[src/rtl/phase_timer.sv]
// Programmable, pausable phase timer: a bank of run-time durations in whole seconds,
// a one-second prescaler, remaining-time readout, pause/abort and a one-cycle done pulse.
module phase_timer #(
   parameter int unsigned CLK_FREQ  = 50000000,
   parameter int unsigned SEC_W     = 8,
   parameter int unsigned SEL_W     = 2,
   parameter int unsigned DEF_LONG  = 25,
   parameter int unsigned DEF_SHORT = 4
) (
   input  logic             clk,
   input  logic             rst,
   input  logic             start,
   input  logic [SEL_W-1:0] sel,
   input  logic             pause,
   input  logic             abort,
   input  logic             cfg_we,
   input  logic [SEL_W-1:0] cfg_addr,
   input  logic [SEC_W-1:0] cfg_data,
   output logic             busy,
   output logic             done,
   output logic             tick,
   output logic [SEC_W-1:0] remaining
);

   localparam int unsigned SLOTS  = 1 << SEL_W;
   localparam logic [31:0] PRE_TC = 32'(CLK_FREQ - 1);

   typedef enum logic [1:0] {IDLE, RUN, HOLD} state_t;

   state_t           state;
   logic [31:0]      pre;
   logic [SEC_W-1:0] slot [SLOTS];

   // Duration bank; a start on the same edge as a write reads the old value.
   always_ff @(posedge clk or posedge rst) begin
      if (rst) begin
         for (int i = 0; i < SLOTS; i++) begin
            slot[i] <= (i == 0) ? SEC_W'(DEF_LONG) : SEC_W'(DEF_SHORT);
         end
      end else if (cfg_we) begin
         slot[cfg_addr] <= cfg_data;
      end
   end

   // Timer FSM; the HOLD->RUN edge already counts, so each HOLD cycle costs one cycle.
   always_ff @(posedge clk or posedge rst) begin
      if (rst) begin
         state     <= IDLE;
         pre       <= '0;
         busy      <= 1'b0;
         done      <= 1'b0;
         tick      <= 1'b0;
         remaining <= '0;
      end else begin
         done <= 1'b0;
         tick <= 1'b0;
         if (abort) begin
            state     <= IDLE;
            pre       <= '0;
            remaining <= '0;
            busy      <= 1'b0;
         end else begin
            case (state)
               IDLE: begin
                  if (start) begin
                     if (slot[sel] != '0) begin
                        state     <= RUN;
                        remaining <= slot[sel];
                        pre       <= '0;
                        busy      <= 1'b1;
                     end else begin
                        done <= 1'b1;
                     end
                  end
               end
               RUN, HOLD: begin
                  if (pause) begin
                     state <= HOLD;
                  end else if (pre == PRE_TC) begin
                     pre       <= '0;
                     tick      <= 1'b1;
                     remaining <= remaining - SEC_W'(1);
                     if (remaining == SEC_W'(1)) begin
                        state <= IDLE;
                        busy  <= 1'b0;
                        done  <= 1'b1;
                     end else begin
                        state <= RUN;
                     end
                  end else begin
                     pre   <= pre + 32'd1;
                     state <= RUN;
                  end
               end
               default: begin
                  state <= IDLE;
                  busy  <= 1'b0;
               end
            endcase
         end
      end
   end

endmodule

[config.mk]
export PLATFORM = asap7
export DESIGN_NAME = phase_timer
export DESIGN_NICKNAME = d
export VERILOG_FILES = /design/src/rtl/phase_timer.sv
export SDC_FILE = /design/constraint.sdc
export NUM_CORES = 1
export LEC_CHECK = 0
export ABC_AREA = 1
export BUFFER_PORTS_ARGS = -buffer_cell BUFx2_ASAP7_75t_R
export CAP_MARGIN = 0
export CORE_MARGIN = 1
export CORE_UTILIZATION = 55
export CORNER = BC
export DETAILED_ROUTE_END_ITERATION = 8
export GPL_ROUTABILITY_DRIVEN = 0
export PLACE_DENSITY = 0.75
export SYNTH_ARGS = -nofsm -noshare
export SYNTH_HDL_FRONTEND = slang
export SYNTH_SLANG_ARGS = --single-unit
[constraint.sdc]
# times in ps, capacitances in fF
create_clock -name clk -period 335 [get_ports clk]
set_clock_uncertainty 5 [all_clocks]
set_input_delay 67 -clock clk [delete_from_list [all_inputs] [get_ports clk]]
set_output_delay 67 -clock clk [all_outputs]
set_load 3 [all_outputs]
==> impl_metrics.tcl <==
set metrics [dict create \
    mostFrequentLayoutCell "NOR2x1" \
    total_negative_setup_slack_ps 0 \
    worstPathArrival_ps 298 \
    r2r.worst_path.cells 10 \
    run_status "complete, no violations" \
    tritoncts "done" \
    yosysSeqAreaShare_pct 38.0 \
    clock.fmax_ghz 3.74 \
    dr.pass1.iters 3 \
    start_util_pct 56.2 \
    worst_slack_ps 67.4 \
    cp_data_required_time_ps 365 \
    rr_endpoint "pre[18]" \
    worstSetupPathType "flop to flop" \
    drive_gt1_share_pct 18.0 \
    syn-instance-count 574 \
    timing_worst_slew_pin_value_ps 139 \
    wl_m4_um 83 \
    die-area_um2 191 \
    grt_use_total_pct 8.95 \
    max_cap_viol 0 \
    drt-total-wl_um 1310 \
    antenna_violating_nets_post_route 0 \
    fin_area_um2 84.5 \
    clkTransAtPathRegs_ps 19 \
    max-slew-margin-rel_pct 56.6 \
    ctsHoldBuffers 0 \
    timing.reg2reg.setup_slack_ps 67 \
    detailroute.wirelength.m3_um 669 \
    hold_start "cfg_data[2]" \
    route.detailed.drc 0 \
    grt_pass1_wl_um 2260 \
    setup.worst_path.start_class "flop" \
    ys_async_rst_share_pct 100 \
    nNetsFinal 691 \
    end_kind "flop" \
    clock_tree.buffer_depth 2 \
    critical_path.max_fanout 21 \
    tritoncts.num_buffers 9 \
    core.rowCount 43 \
    worst_hold_path.endpoint "slot[18]" \
    mapped_area_um2 76.8 \
    maximum_resistive_drop_on_vdd_mv 3.46 \
    port-buffer-count 28 \
    place_worst_setup_slack_ps 41.4 \
    design.core.area_um2 137 \
    cts_root_buffer "BUFx4" \
    mostFrequentLayoutCells "NOR2x1, DFFASRHQNx1, TIEHIx1" \
    area.growth.synth_to_final_pct 10.1 \
    p_leak_nw 40.1 \
    final-setup-viol-count 0 \
    ios 29 \
    rsz0062_at_grt "no" \
    pin_count_of_the_biggest_net_entering_global_routing 78 \
    globalRoute.totalOverflow 0 \
    hold-path-cell-count 2 \
    rr_startpoint "pre[12]" \
    num_antenna_cells 0 \
    routedWlPerCell_um 1.71 \
    drt_iter0_markers 104 \
    grt_pass1_vias 4777 \
    h-tree-depth 3 \
    post_cts.resized_instances 0 \
    drt-vias-per-instance 6.59 \
    clk-insertion-delay-late_ps 48 \
    p_per_area_mw_per_mm2 10800 \
    floorplan.die.height_um 13.8 \
    post-cts-setup-buffer-count 0 \
    place.detailed.hpwl_um 975 \
    synth-main-ff-cell "DFFASRHQNx1" \
    detailroute.via_count 5034 \
    finalHoldViolCount 0 \
    clock_sinks 77 \
    syn-mean-instance-area_um2 0.134 \
    min_period_over_period_pct 79.9 \
    synth.ff_latch_count 77 \
    die_w_um 13.8 \
    synth.yosys.warnings 1 \
    yosysUniqueCellTypes 31 \
    slew_viol_final 0 \
    cell_area_placed_um2 82.9 \
    worstHoldPathType "primary input to flop" \
    wl_m2_um 522 \
    post-route-min-period_ps 268 \
]
==> sequential cells by signal, summed over array words and instances, names as in the netlist <==
register	cells
busy	1
done	1
pre	32
remaining	8
slot	32
state	2
tick	1
==> how the worst max path moves through the flow <==
stage / from / endpoint / slack, ps
3_5_place_dp: sel[0] / remaining[7] / 41
5_1_grt: pre[12] / pre[18] / 59
2_1_floorplan: rst / slot[10] / 55
6_report: pre[12] / pre[18] / 67
3_3_place_gp: sel[0] / remaining[0] / 44
4_1_cts: pre[12] / pre[18] / 70
==> worst max-delay path: stages (launching register included) <==
cell,delay [ps]
DFFASRHQNx1,56
NOR2x1,22
NAND2x1,20
INVx1,14
NAND2x1,14
NOR2x1,18
AOI21x1,19
BUFx3,37
AND3x1,27
NAND2x1,9
OAI21x1,7
==> power by group <==
part           internal (W)  switching [W]  leakage, nW
clock              0.000103       0.000122         1.24
combinational      0.000142       0.000203         30.6
sequential         0.000298      0.0000446         8.26
==> per-stage QoR <==
stage	utilization (%)	hold WS (ps)	total power, W	cells
final	61.8	28.0	0.000913	764
after global routing	61.8	25.6	0.000946	764
after CTS	61.8	27.5	0.000918	764
after detailed placement	60.6	35.0	0.000694	748
after global placement	60.6	34.3	0.000691	748
after floorplan	-	33.0	0.000653	650
==> cells in the mapped netlist, drive strengths merged (2+ instances only) <==
cell type / count / area [um^2]
OAI21: 68 / 7.93
OA21: 15 / 1.53
BUF: 24 / 2.61
NAND2: 61 / 5.51
OAI22: 4 / 0.583
AND4: 11 / 1.12
AO22: 2 / 0.262
AO21: 37 / 3.24
XOR2: 21 / 3.37
INV: 57 / 2.70
DFFASRHQN: 77 / 29.2
NAND3: 10 / 1.60
AND3: 28 / 2.45
NOR2: 119 / 10.5
AOI21: 13 / 1.52
AND2: 20 / 1.75
XNOR2: 3 / 0.481
==> metal layers <==
metal	up-vias	track usage, %	share of wire (%)
M5	0	2.86	2.7
M6	0	0	0
M4	34	1.86	6.3
M7	-	0	0
M3	210	18.3	51
M1	1973	-	-
M2	2817	20.8	40
==> cells by family after synthesis <==
logic type / synth area share [%]
AOI/OAI and AO/OA: 19.6
xor gates and xnor gates: 5.01
buffers and inverters: 6.91
DFF: 38.0
other: 0.0570
and+or+nand+nor: 30.4
==> final cells by class <==
class | instances | area [um^2]
clock buffers | 13 | 1.41
clock inverters | 3 | 0.233
fillers | 727 | 52.2
inverters | 57 | 2.71
multi-input cells | 415 | 42.2
flip-flops and latches | 77 | 29.2
well taps | 86 | 2.51
tie cells | 77 | 3.37
repair buffers | 36 | 2.86
Power figures use the tool's default switching activity.
